`config.mk`:
```
export PLATFORM = asap7
export DESIGN_NAME = bus_timer_responder
export DESIGN_NICKNAME = d
export VERILOG_FILES = /design/src/rtl/timer_regs_pkg.sv /design/src/rtl/bus_timer_responder_core.sv /design/src/rtl/bus_timer_responder.sv
export SDC_FILE = /design/constraint.sdc
export NUM_CORES = 1
export LEC_CHECK = 0
export BUFFER_PORTS_ARGS = -buffer_cell BUFx2_ASAP7_75t_R
export CORE_MARGIN = 1.2
export CORE_UTILIZATION = 60
export CORNER = BC
export DETAILED_ROUTE_END_ITERATION = 16
export GPL_TIMING_DRIVEN = 0
export PLACE_DENSITY = 0.89
export SLEW_MARGIN = 20
export SYNTH_ARGS = -nofsm -noshare
export SYNTH_HDL_FRONTEND = slang
export SYNTH_SLANG_ARGS = --single-unit
```
`constraint.sdc`:
```
# times in ps, capacitances in fF
create_clock -name clk -period 442 [get_ports clk]
set_clock_uncertainty 20 [all_clocks]
set_input_delay 132.6 -clock clk [delete_from_list [all_inputs] [get_ports clk]]
set_output_delay 132.6 -clock clk [all_outputs]
set_load 1 [all_outputs]
```
`src/rtl/timer_regs_pkg.sv`:
```
// Shared register map, CTRL bit positions and bus FSM states
// for the bus timer responder and its timer core.
package timer_regs_pkg;

   localparam logic [31:0] A_CTRL   = 32'h00;
   localparam logic [31:0] A_LOAD   = 32'h04;
   localparam logic [31:0] A_COUNT  = 32'h08;
   localparam logic [31:0] A_STATUS = 32'h0C;
   localparam logic [31:0] A_PRESC  = 32'h10;

   localparam int CTRL_EN     = 0;
   localparam int CTRL_RELOAD = 1;
   localparam int CTRL_IRQ_EN = 2;
   localparam int CTRL_W      = 3;

   localparam int STATUS_EXPIRED = 0;
   localparam int PRESC_W        = 8;

   typedef enum logic [1:0] {
      ST_IDLE,
      ST_ACCESS,
      ST_RESP
   } state_e;

   typedef struct packed {
      logic ctrl;
      logic load;
      logic status;
   } wr_strb_t;

endpackage

```
`src/rtl/bus_timer_responder_core.sv`:
```
// Timer core: CTRL/LOAD/COUNT/STATUS state, tick generation and expiry.
// The PRESCALE divider exists only when TIMER_PRESCALER_EN is defined.
module timer_core
   import timer_regs_pkg::*;
#(
   parameter int DATA_W = 32
) (
   input  logic              clk,
   input  logic              rst,
   input  wr_strb_t          wr_i,
`ifdef TIMER_PRESCALER_EN
   input  logic              wr_presc_i,
   output logic [PRESC_W-1:0] presc_o,
`endif
   input  logic [DATA_W-1:0] wdata_i,
   output logic [CTRL_W-1:0] ctrl_o,
   output logic [DATA_W-1:0] load_o,
   output logic [DATA_W-1:0] count_o,
   output logic              expired_o,
   output logic              irq_o
);

   logic [CTRL_W-1:0] ctrl_q, ctrl_d;
   logic [DATA_W-1:0] load_q, load_d;
   logic [DATA_W-1:0] count_q, count_d;
   logic              exp_q, exp_d;
   logic              irq_q, irq_d;
   logic              tick;
   logic              expire;

`ifdef TIMER_PRESCALER_EN
   logic [PRESC_W-1:0] presc_q, presc_d;
   logic [PRESC_W-1:0] div_q, div_d;

   always_comb begin
      presc_d = presc_q;
      div_d   = div_q + 8'd1;
      tick    = 1'b0;
      if (div_q == presc_q) begin
         tick  = 1'b1;
         div_d = '0;
      end
      if (wr_presc_i) presc_d = wdata_i[PRESC_W-1:0];
      if (wr_presc_i || wr_i.ctrl) div_d = '0;
   end

   always_ff @(posedge clk or posedge rst) begin
      if (rst) begin
         presc_q <= '0;
         div_q   <= '0;
      end else begin
         presc_q <= presc_d;
         div_q   <= div_d;
      end
   end

   assign presc_o = presc_q;
`else
   assign tick = 1'b1;
`endif

   always_comb begin
      ctrl_d  = ctrl_q;
      load_d  = load_q;
      count_d = count_q;
      exp_d   = exp_q;
      irq_d   = exp_q & ctrl_q[CTRL_IRQ_EN];
      expire  = tick & ctrl_q[CTRL_EN] & (count_q == '0);

      if (tick && ctrl_q[CTRL_EN]) begin
         if (count_q != '0) count_d = count_q - DATA_W'(1);
         else if (ctrl_q[CTRL_RELOAD]) count_d = load_q;
         else ctrl_d[CTRL_EN] = 1'b0;
      end

      if (wr_i.ctrl) ctrl_d = wdata_i[CTRL_W-1:0];
      // LOAD writes override any same-cycle decrement or reload
      if (wr_i.load) begin
         load_d  = wdata_i;
         count_d = wdata_i;
      end

      if (wr_i.status && wdata_i[STATUS_EXPIRED]) exp_d = 1'b0;
      if (expire) exp_d = 1'b1;
   end

   always_ff @(posedge clk or posedge rst) begin
      if (rst) begin
         ctrl_q  <= '0;
         load_q  <= '0;
         count_q <= '0;
         exp_q   <= 1'b0;
         irq_q   <= 1'b0;
      end else begin
         ctrl_q  <= ctrl_d;
         load_q  <= load_d;
         count_q <= count_d;
         exp_q   <= exp_d;
         irq_q   <= irq_d;
      end
   end

   assign ctrl_o    = ctrl_q;
   assign load_o    = load_q;
   assign count_o   = count_q;
   assign expired_o = exp_q;
   assign irq_o     = irq_q;

endmodule

```
`src/rtl/bus_timer_responder.sv`:
```
// Bus responder: IDLE/ACCESS/RESP transfer FSM and register decode.
// Optional PRESCALE register at 0x10 when TIMER_PRESCALER_EN is defined.
module bus_timer_responder
   import timer_regs_pkg::*;
#(
   parameter int DATA_W = 32,
   parameter int ADDR_W = 5
) (
   input  logic              clk,
   input  logic              rst,
   input  logic              req,
   input  logic              wr,
   input  logic [ADDR_W-1:0] addr,
   input  logic [DATA_W-1:0] wdata,
   output logic              ready,
   output logic [DATA_W-1:0] rdata,
   output logic              err,
   output logic              irq
);

   state_e            state_q, state_d;
   logic              wr_q, wr_d;
   logic [ADDR_W-1:0] addr_q, addr_d;
   logic [DATA_W-1:0] wdata_q, wdata_d;
   logic [DATA_W-1:0] rdata_q, rdata_d;
   logic              err_q, err_d;

   logic [31:0]       a32;
   logic              hit_ctrl, hit_load, hit_count;
   logic              hit_status, hit_presc;
   logic              legal;
   logic [DATA_W-1:0] rd_val;
   wr_strb_t          strb;

   logic [CTRL_W-1:0] ctrl;
   logic [DATA_W-1:0] load;
   logic [DATA_W-1:0] count;
   logic              expired;

`ifdef TIMER_PRESCALER_EN
   logic               wr_presc;
   logic [PRESC_W-1:0] presc;
`endif

   assign a32        = 32'(addr_q);
   assign hit_ctrl   = (a32 == A_CTRL);
   assign hit_load   = (a32 == A_LOAD);
   assign hit_count  = (a32 == A_COUNT);
   assign hit_status = (a32 == A_STATUS);
`ifdef TIMER_PRESCALER_EN
   assign hit_presc  = (a32 == A_PRESC);
`else
   assign hit_presc  = 1'b0;
`endif

   // Misaligned addresses never match an aligned register constant
   assign legal = hit_ctrl | hit_load | hit_status | hit_presc
                | (hit_count & ~wr_q);

   always_comb begin
      rd_val = '0;
      unique case (1'b1)
         hit_ctrl:   rd_val = DATA_W'(ctrl);
         hit_load:   rd_val = load;
         hit_count:  rd_val = count;
         hit_status: rd_val = DATA_W'(expired);
`ifdef TIMER_PRESCALER_EN
         hit_presc:  rd_val = DATA_W'(presc);
`endif
         default:    rd_val = '0;
      endcase
   end

   always_comb begin
      state_d = state_q;
      wr_d    = wr_q;
      addr_d  = addr_q;
      wdata_d = wdata_q;
      rdata_d = rdata_q;
      err_d   = err_q;
      strb    = '0;
`ifdef TIMER_PRESCALER_EN
      wr_presc = 1'b0;
`endif
      unique case (state_q)
         ST_IDLE: begin
            if (req) begin
               wr_d    = wr;
               addr_d  = addr;
               wdata_d = wdata;
               state_d = ST_ACCESS;
            end
         end
         ST_ACCESS: begin
            err_d   = ~legal;
            rdata_d = (legal && !wr_q) ? rd_val : '0;
            if (legal && wr_q) begin
               strb.ctrl   = hit_ctrl;
               strb.load   = hit_load;
               strb.status = hit_status;
`ifdef TIMER_PRESCALER_EN
               wr_presc    = hit_presc;
`endif
            end
            state_d = ST_RESP;
         end
         ST_RESP: state_d = ST_IDLE;
         default: state_d = ST_IDLE;
      endcase
   end

   always_ff @(posedge clk or posedge rst) begin
      if (rst) begin
         state_q <= ST_IDLE;
         wr_q    <= 1'b0;
         addr_q  <= '0;
         wdata_q <= '0;
         rdata_q <= '0;
         err_q   <= 1'b0;
      end else begin
         state_q <= state_d;
         wr_q    <= wr_d;
         addr_q  <= addr_d;
         wdata_q <= wdata_d;
         rdata_q <= rdata_d;
         err_q   <= err_d;
      end
   end

   assign ready = (state_q == ST_RESP);
   assign rdata = ready ? rdata_q : '0;
   assign err   = ready & err_q;

   timer_core #(
      .DATA_W (DATA_W)
   ) u_core (
      .clk        (clk),
      .rst        (rst),
      .wr_i       (strb),
`ifdef TIMER_PRESCALER_EN
      .wr_presc_i (wr_presc),
      .presc_o    (presc),
`endif
      .wdata_i    (wdata_q),
      .ctrl_o     (ctrl),
      .load_o     (load),
      .count_o    (count),
      .expired_o  (expired),
      .irq_o      (irq)
   );

endmodule
```
`asap7_excerpts/config.mk`:
```
# Some lines of asap7/config.mk
# The design's config.mk overrides what is set with ?=.
export DONT_USE_CELLS          = *x1p*_ASAP7* *xp*_ASAP7*
export DONT_USE_CELLS          += SDF* ICG*
export IO_PLACER_H             ?= M4
export IO_PLACER_V             ?= M5
export PLACE_DENSITY ?= 0.60
export MIN_ROUTING_LAYER       ?= M2
export MIN_CLK_ROUTING_LAYER   ?= M4
export MAX_ROUTING_LAYER       ?= M7
```
`asap7_excerpts/tech.lef`:
```
# Some lines of asap7/lef/asap7_tech_1x_201209.lef
LAYER M2
  TYPE ROUTING ;
  DIRECTION HORIZONTAL ;
  WIDTH 0.018 ;
  PITCH 0.045 0.036 ;
END M2
LAYER M3
  TYPE ROUTING ;
  DIRECTION VERTICAL ;
  PITCH 0.036 ;
  WIDTH 0.018 ;
END M3
LAYER M4
  TYPE ROUTING ;
  DIRECTION HORIZONTAL ;
  PITCH 0.048 ;
  WIDTH 0.024 ;
END M4
LAYER M5
  TYPE ROUTING ;
  DIRECTION VERTICAL ;
  PITCH 0.048 ;
  WIDTH 0.024 ;
END M5
LAYER M6
  TYPE ROUTING ;
  DIRECTION HORIZONTAL ;
  PITCH 0.064 ;
  WIDTH 0.032 ;
END M6
LAYER M7
  TYPE ROUTING ;
  DIRECTION VERTICAL ;
  PITCH 0.064 ;
  WIDTH 0.032 ;
  TYPE ROUTING ;
  DIRECTION VERTICAL ;
END M7
# Some lines of asap7/lef/asap7sc7p5t_28_R_1x_220121a.lef
SITE asap7sc7p5t
  CLASS CORE ;
  SIZE 0.054 BY 0.270 ;
END asap7sc7p5t
```
`asap7_excerpts/setRC.tcl`:
```
# Some lines of asap7/setRC.tcl
# Resistance in kohm and capacitance in fF, per um of wire. Final timing uses extracted values instead.
set_layer_rc -layer M2 -resistance 4.62311E-02 -capacitance 1.84542E-01
set_layer_rc -layer M3 -resistance 3.63251E-02 -capacitance 1.53955E-01
set_layer_rc -layer M4 -resistance 2.03083E-02 -capacitance 1.89434E-01
set_layer_rc -layer M5 -resistance 1.93005E-02 -capacitance 1.71593E-01
set_layer_rc -layer M6 -resistance 1.18619E-02 -capacitance 1.76146E-01
set_layer_rc -layer M7 -resistance 1.25311E-02 -capacitance 1.47030E-01
set_wire_rc -signal -resistance 3.23151E-02 -capacitance 1.73323E-01
set_wire_rc -clock -resistance 5.13971E-02 -capacitance 1.44549E-01
```
`asap7_excerpts/cells.lib`:
```
/* Excerpt of the cell library that the flow read, with its values unchanged. It holds, for a
   selection of cell families, the type with the most instances after synthesis of run 1. Some cells
   of the worst setup path after synthesis of run 1 are included. Delay tables are given for some
   arcs of that path, cut to the rows and columns near its slews and loads. Further tables are
   examples, with their first few index points only. Units and nominal conditions, the same in each
   file, are given once. Everything else is left out. */
/* asap7/lib/NLDM/asap7sc7p5t_INVBUF_RVT_FF_nldm_220122.lib.gz */
library (asap7sc7p5t_INVBUF_RVT_FF_nldm_211120) {
  delay_model : table_lookup;
  capacitive_load_unit (1,ff);
  leakage_power_unit : "1pW";
  time_unit : "1ps";
  voltage_unit : "1V";
  nom_temperature : 0;
  nom_voltage : 0.77;
  operating_conditions (PVT_0P77V_0C) {
    process : 1;
    temperature : 0;
    voltage : 0.77;
  }
  lu_table_template (delay_template_7x7_x1) {
    variable_1 : input_net_transition;
    variable_2 : total_output_net_capacitance;
  }
  cell (BUFx2_ASAP7_75t_R) {
    area : 0.0729;
    pin (Y) {
      direction : output;
      function : "A";
      timing () {
        related_pin : "A";
        timing_sense : positive_unate;
        timing_type : combinational;
        cell_rise (delay_template_7x7_x1) {
          index_1 ("5, 10, 20, 40");
          index_2 ("5.76, 11.52");
          values ( \
            "19.2469, 27.0069", \
            "20.7855, 28.5441", \
            "23.4934, 31.2509", \
            "27.2907, 35.1222" \
          );
        }
      }
    }
    pin (A) {
      direction : input;
      capacitance : 0.577042;
    }
  }
  cell (INVx1_ASAP7_75t_R) {
    area : 0.04374;
    leakage_power () {
      value : 32.6162;
    }
    pin (Y) {
      direction : output;
      function : "!A";
      timing () {
        related_pin : "A";
        timing_sense : negative_unate;
        timing_type : combinational;
        cell_rise (delay_template_7x7_x1) {
          index_1 ("20, 40");
          index_2 ("1.44, 2.88");
          values ( \
            "11.5546, 16.0743", \
            "15.3862, 21.4407" \
          );
        }
      }
    }
    pin (A) {
      direction : input;
      capacitance : 0.683716;
    }
  }
}
/* asap7/lib/NLDM/asap7sc7p5t_OA_RVT_FF_nldm_211120.lib.gz */
library (asap7sc7p5t_OA_RVT_FF_nldm_211120) {
  cell (OA21x2_ASAP7_75t_R) {
    area : 0.10206;
    leakage_power () {
      value : 118.393;
    }
    pin (Y) {
      direction : output;
      function : "(A1 * B) + (A2 * B)";
    }
    pin (A1) {
      direction : input;
      capacitance : 0.618357;
    }
    pin (A2) {
      direction : input;
      capacitance : 0.64849;
    }
    pin (B) {
      direction : input;
      capacitance : 0.636321;
    }
  }
}
/* asap7/lib/NLDM/asap7sc7p5t_SIMPLE_RVT_FF_nldm_211120.lib.gz */
library (asap7sc7p5t_SIMPLE_RVT_FF_nldm_250407) {
  lu_table_template (delay_template_7x7) {
    variable_1 : input_net_transition;
    variable_2 : total_output_net_capacitance;
  }
  cell (NAND2x1_ASAP7_75t_R) {
    area : 0.08748;
    cell_leakage_power : 73.0228;
    leakage_power () {
      value : 73.0228;
    }
    pin (Y) {
      direction : output;
      function : "(!A) + (!B)";
    }
    pin (A) {
      direction : input;
      capacitance : 1.07898;
    }
    pin (B) {
      direction : input;
      capacitance : 1.08055;
    }
  }
  cell (NOR2x1_ASAP7_75t_R) {
    area : 0.08748;
    cell_leakage_power : 45.8729;
    leakage_power () {
      value : 45.8729;
    }
    pin (Y) {
      direction : output;
      function : "(!A * !B)";
      timing () {
        related_pin : "B";
        timing_sense : negative_unate;
        timing_type : combinational;
        cell_fall (delay_template_7x7) {
          index_1 ("10, 20, 40");
          index_2 ("0.72, 1.44, 2.88");
          values ( \
            "7.09374, 9.07232, 12.5792", \
            "8.81029, 11.4265, 15.6103", \
            "11.1162, 14.5169, 20.0074" \
          );
        }
      }
    }
    pin (A) {
      direction : input;
      capacitance : 1.08944;
    }
    pin (B) {
      direction : input;
      capacitance : 1.10419;
    }
  }
  cell (OR2x2_ASAP7_75t_R) {
    area : 0.08748;
    pin (Y) {
      direction : output;
      function : "(A) + (B)";
      timing () {
        related_pin : "B";
        timing_sense : positive_unate;
        timing_type : combinational;
        cell_rise (delay_template_7x7) {
          index_1 ("10, 20");
          index_2 ("1.44, 2.88");
          values ( \
            "15.043, 17.3886", \
            "17.8193, 20.1622" \
          );
        }
      }
    }
    pin (A) {
      direction : input;
      capacitance : 0.574119;
    }
    pin (B) {
      direction : input;
      capacitance : 0.572042;
    }
  }
}
/* asap7/lib/NLDM/asap7sc7p5t_SEQ_RVT_FF_nldm_220123.lib */
library (asap7sc7p5t_SEQ_RVT_FF_nldm_220123) {
  lu_table_template (delay_template_7x7) {
    variable_1 : input_net_transition;
    variable_2 : total_output_net_capacitance;
  }
  power_lut_template (passive_power_template_7x1) {
    variable_1 : input_transition_time;
  }
  cell (DFFASRHQNx1_ASAP7_75t_R) {
    area : 0.37908;
    leakage_power () {
      value : 190.671;
    }
    pin (QN) {
      direction : output;
      function : "IQN";
      timing () {
        related_pin : "CLK";
        timing_sense : non_unate;
        timing_type : rising_edge;
        cell_fall (delay_template_7x7) {
          index_1 ("5, 10");
          index_2 ("1.44, 2.88, 5.76");
          values ( \
            "40.4407, 46.7566, 56.3899", \
            "41.9779, 48.2945, 57.9249" \
          );
        }
      }
    }
    pin (CLK) {
      direction : input;
      capacitance : 0.503152;
      internal_power () {
        when : "(!D * !RESETN * !SETN * !QN)";
        rise_power (passive_power_template_7x1) {
          index_1 ("5, 10, 20");
          values ( \
            "0.3345, 0.32966, 0.324972" \
          );
        }
      }
    }
    pin (D) {
      direction : input;
      capacitance : 0.623429;
    }
    pin (RESETN) {
      direction : input;
      capacitance : 0.802909;
    }
    pin (SETN) {
      direction : input;
      capacitance : 1.16446;
    }
    ff (IQN,IQNN) {
      clear : "!SETN";
      clocked_on : "CLK";
      next_state : "!D";
      preset : "!RESETN";
    }
  }
}
```
* The excerpt's cells in the synthesized netlist of run 1
** Cells by type
- DFFASRHQNx1 :: number 142, area of all instances 53.829 um^2
- OA21x2 :: number 72, area of all instances 7.348 um^2
- INVx1 :: number 63, area of all instances 2.756 um^2
- NAND2x1 :: number 53, area of all instances 4.636 um^2
- NOR2x1 :: number 48, area of all instances 4.199 um^2
- BUFx2 :: number 46, area of all instances 3.353 um^2
- OR2x2 :: number 30, area of all instances 2.624 um^2
- types not in the excerpt (28) :: number 289, area of all instances 35.327 um^2
- all cells :: number 743, area of all instances 114.074 um^2

* Cell delays on the worst setup path before layout of run 1
Ideal clock, no wire load.
** Launch
- Path type :: register to output
- Clock arrival at the launching flip-flop :: 0.0 ps
** Arc by arc
- DFFASRHQNx1 :: arc CLK to QN, edge in and out rise to fall, input transition 0.0 ps, load capacitance 2.02 fF, arc delay 41.5 ps, arrival at the output 41.5 ps
- INVx1 :: arc A to Y, edge in and out fall to rise, input transition 22.2 ps, load capacitance 2.30 fF, arc delay 14.8 ps, arrival at the output 56.2 ps
- OR2x2 :: arc B to Y, edge in and out rise to rise, input transition 18.9 ps, load capacitance 0.58 fF, arc delay 16.1 ps, arrival at the output 72.3 ps
- BUFx2 :: arc A to Y, edge in and out rise to rise, input transition 6.2 ps, load capacitance 6.15 fF, arc delay 20.1 ps, arrival at the output 92.4 ps
- BUFx2 :: arc A to Y, edge in and out rise to rise, input transition 21.1 ps, load capacitance 11.04 fF, arc delay 30.8 ps, arrival at the output 123.3 ps
- NOR2x1 :: arc B to Y, edge in and out rise to fall, input transition 35.6 ps, load capacitance 1.00 fF, arc delay 11.9 ps, arrival at the output 135.1 ps
** At the end point
- Arrival time :: 135.1 ps
- Required time :: 289.4 ps
- Path slack :: 154.3 ps

==> out/metrics.yaml, run 1 <==
power_and_ir_drop:
  cellPowerDensity_nw_per_um2: 21300
  pwr_total_w: 0.00288
  power.static_leakage_nw: 70.0
  worst_ir_drop_vdd_v: 0.00792
grt:
  first_pass_grt_wire_length_um: 3980
  grt_pass1_vias: 7471
  grt_start_max_net_pins: 51
  groute.usage.overall: 0.120
  global_route.overflow_total: 0
worst_setup_path:
  reg2reg_setup_slack_ps: 145
  timing.critical_path.to_type: "output pin"
  timing.critical_path.arrival_ps: 233
  worst-endpoint-required_ps: 289
  timing_worst_setup_path_type: "flop to output pin"
  critical_path.reg2reg.startpoint: "u_core.count_o[2]"
  timing.critical_path.from_type: "flop"
  r2r_end: "u_core.count_o[27]"
  critPathMaxFanout: 10
  r2r.worst_path.cells: 7
layout:
  post_layout_nonfiller_instances: 1094
  final_nets: 1022
  layout-area-overhead-vs-synth_pct: 18.5
  n_fill_cell: 927
  antenna-diode-count: 0
  postLayoutCellArea_um2: 135
  share_of_layout_cells_above_drive_strength_1: 0.369
clocking:
  cts_repair_resize_count: 0
  clock_input_transition_at_the_sequential_cells_of_the_worst_setup_and_hold_paths_ps: 12
  clk_latency_ps: 63
  clock_tree.buffer_depth: 2
  post_cts.repair.setup_buffers: 0
  ctsHoldBuffers: 0
  tritoncts_num_sinks: 142
  cts_made_buffers: 17
  cts_tree: "done"
  cts-htree-levels: 4
  root_buffer: "BUFx4_ASAP7_75t_R"
sta:
  timing.final.crit_period_ps: 386
  unrepaired_setup_endpoints_after_global_routing: "false"
  slew_violations: 0
  finalHoldViolations: 0
  final.period_utilization: 0.872
  worst_slew_pin_slew_ps: 82.5
  final-setup-viol-count: 0
  highest_achievable_clock_rate_mhz: 2590
  max-slew-margin-rel: 0.742
  timing.hold.ws_ps: 19.9
placed_design:
  final_hpwl_dp_um: 1850
  placed_cells_incl_taps: 1062
  io_buffer_count: 75
  place_congestion: 0.598
  placement.cell_area_um2: 130
route:
  detailedRoute.firstIterationViolations: 311
  m3WireLength_um: 1230
  m4RoutedLength_um: 413
  drc: 0
  num_vias: 8390
  routedLengthm2_um: 821
  final_antenna_net_count: 0
  avgRoutedWirePerCell_um: 2.33
  avgViaCountPerCell: 7.67
  detail_route.wirelength_um: 2550
  detail_route.first_pass.iterations: 4
die:
  std_cell_rows: 50
  area_of_the_die_um2: 262
  initial_utilization: 0.616
  ioPinCount: 76
  design.core.area_um2: 185
  fp.dieH_um: 16.2
  floorplan.die.width_um: 16.2
worst_hold_path:
  min_delay_worst_endpoint: "rdata_q[11]"
  hp-start: "rdata_q[11]"
  instance_count_along_the_most_critical_hold_path: 1
  hp-class: "flop to flop"
yosys:
  netlist_top_cells_area: "DFFASRHQNx1_ASAP7_75t_R, OA21x2_ASAP7_75t_R, OAI22x1_ASAP7_75t_R"
  synthesis.area_um2: 114
  synthesized_instance_count: 743
  yosysUniqueCellTypes: 35
  synth_warnings: 1
  syn-mean-instance-area_um2: 0.154
  synthDominantCellAreaShare: 0.472
  ys_ff_latch: 142
  yosysSeqAreaShare: 0.472
  yosysTopAreaCell: "DFFASRHQNx1_ASAP7_75t_R"
run_status:
  run_status: "finished, final reports clean"
run:
  drv.max_cap_violation_count: 0
[state kept, by name (all words and copies together), names as in the netlist]
register,flops
wr_q,1
u_core.count_o,32
wdata_q,32
u_core.expired_o,1
u_core.ctrl_o,3
rdata_q,32
u_core.load_o,32
state_q,2
u_core.irq_o,1
err_q,1
addr_q,5
[stage by stage]
step | util | setup WS [ps] | TNS, ps
final | 0.730 | 56.5 | 0
after global routing | 0.730 | 43.8 | 0
after floorplan | - | 24.1 | 0
after detailed placement | 0.700 | 122 | 0
after CTS | 0.730 | 54.4 | 0
after global placement | 0.695 | -55.6 | -6424
[Yosys cell counts, drive strengths merged]
cell / n
TIEHI: 1
AO32: 1
INV: 63
AO22: 1
NAND2: 53
BUF: 57
OR5: 1
XNOR2: 13
AOI21: 24
OAI21: 18
AND2: 17
OA22: 29
OA211: 8
XOR2: 3
AO21: 21
OAI22: 35
AND3: 34
AO222: 17
AND5: 9
DFFASRHQN: 142
AND4: 20
NAND3: 4
OA21: 72
OR4: 2
NOR2: 49
AO221: 6
OR3: 13
OR2: 30
[report_power, final]
part / switching [W] / total, W / leakage (nW) / internal [W]
Sequential: 0.000116 / 0.000627 / 15.2 / 0.000511
Combinational: 0.000891 / 0.00174 / 49.7 / 0.000848
Clock: 0.000195 / 0.000515 / 5.07 / 0.000320
Total: 0.00120 / 0.00288 / 70.0 / 0.00168
[cell usage in the layout (no fill, tap or decap), drive strengths merged, types with 2 or more instances in the layout]
cell type  instances
OA21              72
TIEHI            142
OAI21             18
OA22              29
AO21              21
INV               69
NOR2              49
OR2               30
AND5               9
OR4                2
OR3               13
XOR2               3
AO221              6
NAND3              4
DFFASRHQN        142
AND2              17
AOI21             24
AND3              34
OAI22             35
OA211              8
NAND2             53
BUF              161
XNOR2             13
AO222             17
AND4              20
[how the worst max path moves through the flow]
stage,slack [ps],startpoint,cells after the start,endpoint
after CTS,54,state_q[0],6,rdata[3]
after global routing,44,state_q[0],6,rdata[11]
after detailed placement,122,state_q[0],6,rdata[11]
after global placement,-56,rst,2,wdata_q[6]
final,56,state_q[0],6,rdata[11]
after floorplan,24,rst,1,addr_q[0]
[final cells by class]
type                            instances  area (um^2)  share of cell area
Timing Repair Buffer                   78         6.43              0.0476
Inverter                               63         2.78              0.0206
Clock buffer                           26         5.02              0.0371
Tap cell                              100         2.92              0.0216
Clock inverter                          6        0.510             0.00378
Tie cell                              142         6.21              0.0460
Buffer                                 57         4.67              0.0345
Multi-Input combinational cell        480         52.8               0.391
Sequential cell                       142         53.8               0.398
[layer usage]
layer | track usage | share of wire | vias to the layer above
M1 | - | - | 2948
M3 | 0.236 | 0.48 | 811
M5 | 0.0333 | 0.033 | 2
M2 | 0.285 | 0.32 | 4536
M7 | 0 | 0 | -
M4 | 0.0374 | 0.16 | 93
M6 | 0 | 0 | 0
[logic make-up (layout without fill, tap and decap cells)]
group,Yosys count,in the layout,synth area share
buf+inv,120,230,0.0651
xor+xnor,16,16,0.0225
flops,142,142,0.472
compound gates,232,232,0.250
other cells,1,142,0.000383
simple gates,232,232,0.190
[worst max-delay path, cell delays in order (launching register included)]
cell and delay [ps]:
DFFASRHQNx1_ASAP7_75t_R 45, INVx1_ASAP7_75t_R 16, OR2x2_ASAP7_75t_R 17, BUFx2_ASAP7_75t_R 24
BUFx2_ASAP7_75t_R 34, NOR2x1_ASAP7_75t_R 11, BUFx2_ASAP7_75t_R 16
Note: power is estimated with default switching activity, not from simulation.
==> run 2: changes to the inputs <==
--- a/config.mk
+++ b/config.mk
@@ -12,6 +12,7 @@
 export DETAILED_ROUTE_END_ITERATION = 16
 export GPL_TIMING_DRIVEN = 0
 export PLACE_DENSITY = 0.89
+export REMOVE_ABC_BUFFERS = 1
 export SLEW_MARGIN = 20
 export SYNTH_ARGS = -nofsm -noshare
 export SYNTH_HDL_FRONTEND = slang
==> out/metrics.yaml, run 2 (synthesis gave the netlist of run 1 again) <==
worst_setup_path:
  critical_path.reg2reg.startpoint: "addr_q[2]"
  critPathLaunch: "state_q[0]"
  timing.critical_path.from_type: "flop"
  endpoint: "rdata[4]"
  r2r.worst_path.cells: 7
  timing.critical_path.arrival_ps: 254
  r2r_end: "u_core.count_o[27]"
  worst-endpoint-required_ps: 289
  critPathMaxFanout: 34
  reg2reg_setup_slack_ps: 100
  timing.critical_path.to_type: "output pin"
  timing_worst_setup_path_type: "flop to output pin"
sta:
  setup_tns_ps: 0
  timing.final.crit_period_ps: 407
  final.period_utilization: 0.920
  max-slew-margin-rel: 0.405
  setup_slack_ps: 35.2
  finalHoldViolations: 0
  final-setup-viol-count: 0
  slew_violations: 0
  worst_slew_pin_slew_ps: 190
  unrepaired_setup_endpoints_after_global_routing: "false"
  highest_achievable_clock_rate_mhz: 2460
layout:
  most-common-layout-cells: "DFFASRHQNx1_ASAP7_75t_R, TIEHIx1_ASAP7_75t_R, BUFx2_ASAP7_75t_R"
  antenna-diode-count: 0
  fin_util: 0.709
  final_nets: 969
  n_fill_cell: 878
  share_of_layout_cells_above_drive_strength_1: 0.337
  layout-area-overhead-vs-synth_pct: 15.1
route:
  m3WireLength_um: 1160
  routedLengthm2_um: 782
  final_antenna_net_count: 0
  detailedRoute.firstIterationViolations: 267
  drc: 0
  avgRoutedWirePerCell_um: 2.20
  detail_route.first_pass.iterations: 6
  num_vias: 7978
  m4RoutedLength_um: 282
  highest_layer: "M5"
  detail_route.wirelength_um: 2290
  avgViaCountPerCell: 7.66
die:
  fp.dieH_um: 16.2
  ioPinCount: 76
  design.core.area_um2: 185
  floorplan.die.width_um: 16.2
  area_of_the_die_um2: 262
  initial_utilization: 0.616
  std_cell_rows: 50
power_and_ir_drop:
  pwr_total_w: 0.00277
  cellPowerDensity_nw_per_um2: 21100
  power.static_leakage_nw: 66.0
  worst_ir_drop_vdd_v: 0.0115
run:
  drv.max_cap_violation_count: 0
clocking:
  cts_made_buffers: 17
  post_cts.repair.setup_buffers: 0
  cts_tree: "done"
  cts_repair_resize_count: 0
  root_buffer: "BUFx4_ASAP7_75t_R"
  tritoncts_num_sinks: 142
  clock_input_transition_at_the_sequential_cells_of_the_worst_setup_and_hold_paths_ps: 13
  cts-htree-levels: 4
  ctsHoldBuffers: 0
  clock_tree.buffer_depth: 2
  clk_latency_ps: 63
placed_design:
  place_congestion: 0.601
  final_hpwl_dp_um: 1540
  io_buffer_count: 75
  placement.setup.worst_slack_ps: 36.9
grt:
  grt_start_max_net_pins: 53
  first_pass_grt_wire_length_um: 3590
  groute.usage.overall: 0.106
  grt_pass1_vias: 7062
  global_route.overflow_total: 0
worst_hold_path:
  hp-class: "flop to flop"
  instance_count_along_the_most_critical_hold_path: 1
run_status:
  run_status: "finished, final reports clean"
[run 2: critical path, cell delays in order, from the launching register on]
cell                     delay (ps)
DFFASRHQNx1_ASAP7_75t_R          51
INVx1_ASAP7_75t_R                18
OR2x2_ASAP7_75t_R                68
NOR2x1_ASAP7_75t_R               18
BUFx2_ASAP7_75t_R                19
[run 2: metal layers]
| layer | global-route usage | vias up |
|---|---|---|
| M1 | - | 2841 |
| M2 | 0.248 | 4435 |
| M3 | 0.216 | 630 |
| M4 | 0.0275 | 72 |
| M5 | 0.0286 | 0 |
| M6 | 0 | 0 |
| M7 | 0 | - |
[run 2: power breakdown]
part,internal (W),total (W),switching (W)
logic,0.000813,0.00164,0.000829
clock network,0.000278,0.000475,0.000197
registers,0.000511,0.000657,0.000146
total,0.00160,0.00277,0.00117
[run 2: worst min path at each step]
| stage | from | end |
|---|---|---|
| 4_1_cts | rdata_q[9] | rdata_q[9] |
| 2_1_floorplan | rdata_q[12] | rdata_q[12] |
| 3_3_place_gp | rdata_q[24] | rdata_q[24] |
| 6_report | rdata_q[30] | rdata_q[30] |
| 3_5_place_dp | rdata_q[9] | rdata_q[9] |
| 5_1_grt | rdata_q[1] | rdata_q[1] |
[run 2: layout make-up]
| cell class | count | area, um^2 | share of cell area |
|---|---|---|---|
| repair buffers | 82 | 7.54 | 0.0574 |
| inverters | 63 | 2.80 | 0.0213 |
| well taps | 100 | 2.92 | 0.0222 |
| tie cells | 142 | 6.21 | 0.0473 |
| clock inverters | 8 | 0.671 | 0.00511 |
| clock buffers | 24 | 4.34 | 0.0331 |
| flip-flops and latches | 142 | 53.8 | 0.410 |
| multi-input cells | 480 | 53.0 | 0.403 |
[run 2: per-stage QoR]
stage	instance area, um^2	hold slack (ps)	std cells
after detailed placement	126	19.8	1009
after global routing	131	21.1	1041
after floorplan	116	18.8	827
after global placement	124	19.6	1002
after CTS	131	20.1	1041
final	131	20.0	1041
==> run 3: changes to the inputs <==
--- a/config.mk
+++ b/config.mk
@@ -10,8 +10,7 @@
 export CORE_UTILIZATION = 60
 export CORNER = BC
 export DETAILED_ROUTE_END_ITERATION = 16
-export GPL_TIMING_DRIVEN = 0
-export PLACE_DENSITY = 0.89
+export PLACE_DENSITY_LB_ADDON = 0.15
 export REMOVE_ABC_BUFFERS = 1
 export SLEW_MARGIN = 20
 export SYNTH_ARGS = -nofsm -noshare
==> out/metrics.yaml, run 3 (synthesis gave the netlist of run 1 again) <==
power_and_ir_drop:
  cellPowerDensity_nw_per_um2: 21600
  pwr-share-clk: 0.183
  p_int_w: 0.00164
  seq_power_share: 0.234
  power.static_leakage_nw: 63.9
  worst_ir_drop_vdd_v: 0.0122
  netSwitchingPower_w: 0.00118
  power.share.switching: 0.418
  pwr-share-comb: 0.584
die:
  fp.dieH_um: 16.2
  std_cell_rows: 50
  floorplan.die.width_um: 16.2
  initial_utilization: 0.616
  area_of_the_die_um2: 262
  ioPinCount: 76
  design.core.area_um2: 185
clocking:
  tritoncts_num_sinks: 142
  cts_made_buffers: 17
  post_cts.repair.setup_buffers: 0
  ctsHoldBuffers: 0
  cts_tree: "done"
  clk_latency_ps: 62
  root_buffer: "BUFx4_ASAP7_75t_R"
  cts-htree-levels: 4
  clock_tree.buffer_depth: 2
  clock_input_transition_at_the_sequential_cells_of_the_worst_setup_and_hold_paths_ps: 13
  cts_repair_resize_count: 0
worst_setup_path:
  critPathMaxFanout: 34
  timing.critical_path.arrival_ps: 248
  critical_path.reg2reg.startpoint: "u_core.count_o[0]"
  reg2reg_setup_slack_ps: 114
  timing_worst_setup_path_type: "flop to output pin"
  timing.critical_path.to_type: "output pin"
  r2r.worst_path.cells: 6
  endpoint: "rdata[15]"
  critPathLaunch: "state_q[0]"
  r2r_end: "u_core.count_o[30]"
  timing.critical_path.from_type: "flop"
  worst-endpoint-required_ps: 289
route:
  detailedRoute.firstIterationViolations: 222
  m3WireLength_um: 1230
  routedLengthm2_um: 817
  num_vias: 8094
  avgViaCountPerCell: 7.78
  m4RoutedLength_um: 283
  drc: 0
  detail_route.first_pass.iterations: 4
  final_antenna_net_count: 0
  avgRoutedWirePerCell_um: 2.30
  detail_route.wirelength_um: 2400
layout:
  share_of_layout_cells_above_drive_strength_1: 0.335
  layout-area-overhead-vs-synth_pct: 14.1
  final_nets: 969
  antenna-diode-count: 0
  most-common-layout-cells: "DFFASRHQNx1_ASAP7_75t_R, TIEHIx1_ASAP7_75t_R, BUFx2_ASAP7_75t_R"
  postLayoutCellArea_um2: 130
  n_fill_cell: 946
worst_hold_path:
  instance_count_along_the_most_critical_hold_path: 1
  hp-class: "flop to flop"
grt:
  global_route.overflow_total: 0
  groute.usage.overall: 0.111
  grt_start_max_net_pins: 90
  grt_pass1_vias: 7460
  first_pass_grt_wire_length_um: 3790
sta:
  setup_tns_ps: 0
  final.period_utilization: 0.907
  finalHoldViolations: 0
  unrepaired_setup_endpoints_after_global_routing: "false"
  timing.final.crit_period_ps: 401
  max-slew-margin-rel: 0.407
  highest_achievable_clock_rate_mhz: 2490
  worst_slew_pin_slew_ps: 190
  slew_violations: 0
  final-setup-viol-count: 0
placed_design:
  placement.cell_area_um2: 125
  place_congestion: 0.578
  io_buffer_count: 75
  final_hpwl_dp_um: 1610
run:
  drv.max_cap_violation_count: 0
run_status:
  run_status: "finished, final reports clean"
run 3: changes by cell type in the layout (fill, tap and decap cells not counted), sizes merged:
cell / change
BUF: +2
INV: -2
run 3: how the worst min path moves through the flow:
| stage | from | to | slack (ps) |
|---|---|---|---|
| 2_1_floorplan | rdata_q[12] | rdata_q[12] | 19 |
| 3_3_place_gp | rdata_q[29] | rdata_q[29] | 20 |
| 3_5_place_dp | rdata_q[4] | rdata_q[4] | 20 |
| 4_1_cts | rdata_q[30] | rdata_q[30] | 20 |
| 5_1_grt | rdata_q[28] | rdata_q[28] | 21 |
| 6_report | rdata_q[30] | rdata_q[30] | 20 |
run 3: final cells by class:
cell class              instances  area [um^2]  share of cell area
clock inverters                 6        0.510             0.00392
tie cells                     142         6.21              0.0477
well taps                     100         2.92              0.0224
flip-flops and latches        142         53.8               0.413
multi-input cells             480         52.8               0.406
repair buffers                 82         6.14              0.0471
inverters                      63         2.78              0.0214
clock buffers                  26         4.97              0.0382
run 3: worst max-delay path, stage by stage (launching register included):
cell,delay [ps]
DFFASRHQNx1_ASAP7_75t_R,46
INVx1_ASAP7_75t_R,16
OR2x2_ASAP7_75t_R,71
NOR2x1_ASAP7_75t_R,18
BUFx2_ASAP7_75t_R,19
run 3: metrics by stage:
| stage | power [W] | hold WS [ps] | util | std cells | worst slack [ps] |
|---|---|---|---|---|---|
| detailed placement | 0.00228 | 20.1 | 0.674 | 1009 | 109 |
| floorplan | 0.00210 | 18.8 | - | 827 | 24.1 |
| global route | 0.00288 | 21.2 | 0.703 | 1041 | 27.8 |
| global placement | 0.00226 | 19.8 | 0.674 | 1009 | 113 |
| CTS | 0.00280 | 20.4 | 0.703 | 1041 | 42.1 |
| finish | 0.00281 | 20.4 | 0.703 | 1041 | 41.1 |
run 3: power groups by stage:
stage | clock [W] | combinational (W) | sequential (W)
after floorplan | 0 | 0.00146 | 0.000640
after global placement | 0 | 0.00160 | 0.000658
after detailed placement | 0 | 0.00162 | 0.000662
after CTS | 0.000516 | 0.00163 | 0.000654
after global routing | 0.000530 | 0.00169 | 0.000663
final | 0.000514 | 0.00164 | 0.000657
run 3: layer usage:
layer | GRT usage | part of all wire | vias up
M5 | 0.0259 | 0.026 | 0
M1 | - | - | 2842
M6 | 0 | 0 | 0
M4 | 0.0284 | 0.12 | 74
M2 | 0.256 | 0.34 | 4563
M3 | 0.233 | 0.51 | 615
M7 | 0 | 0 | -
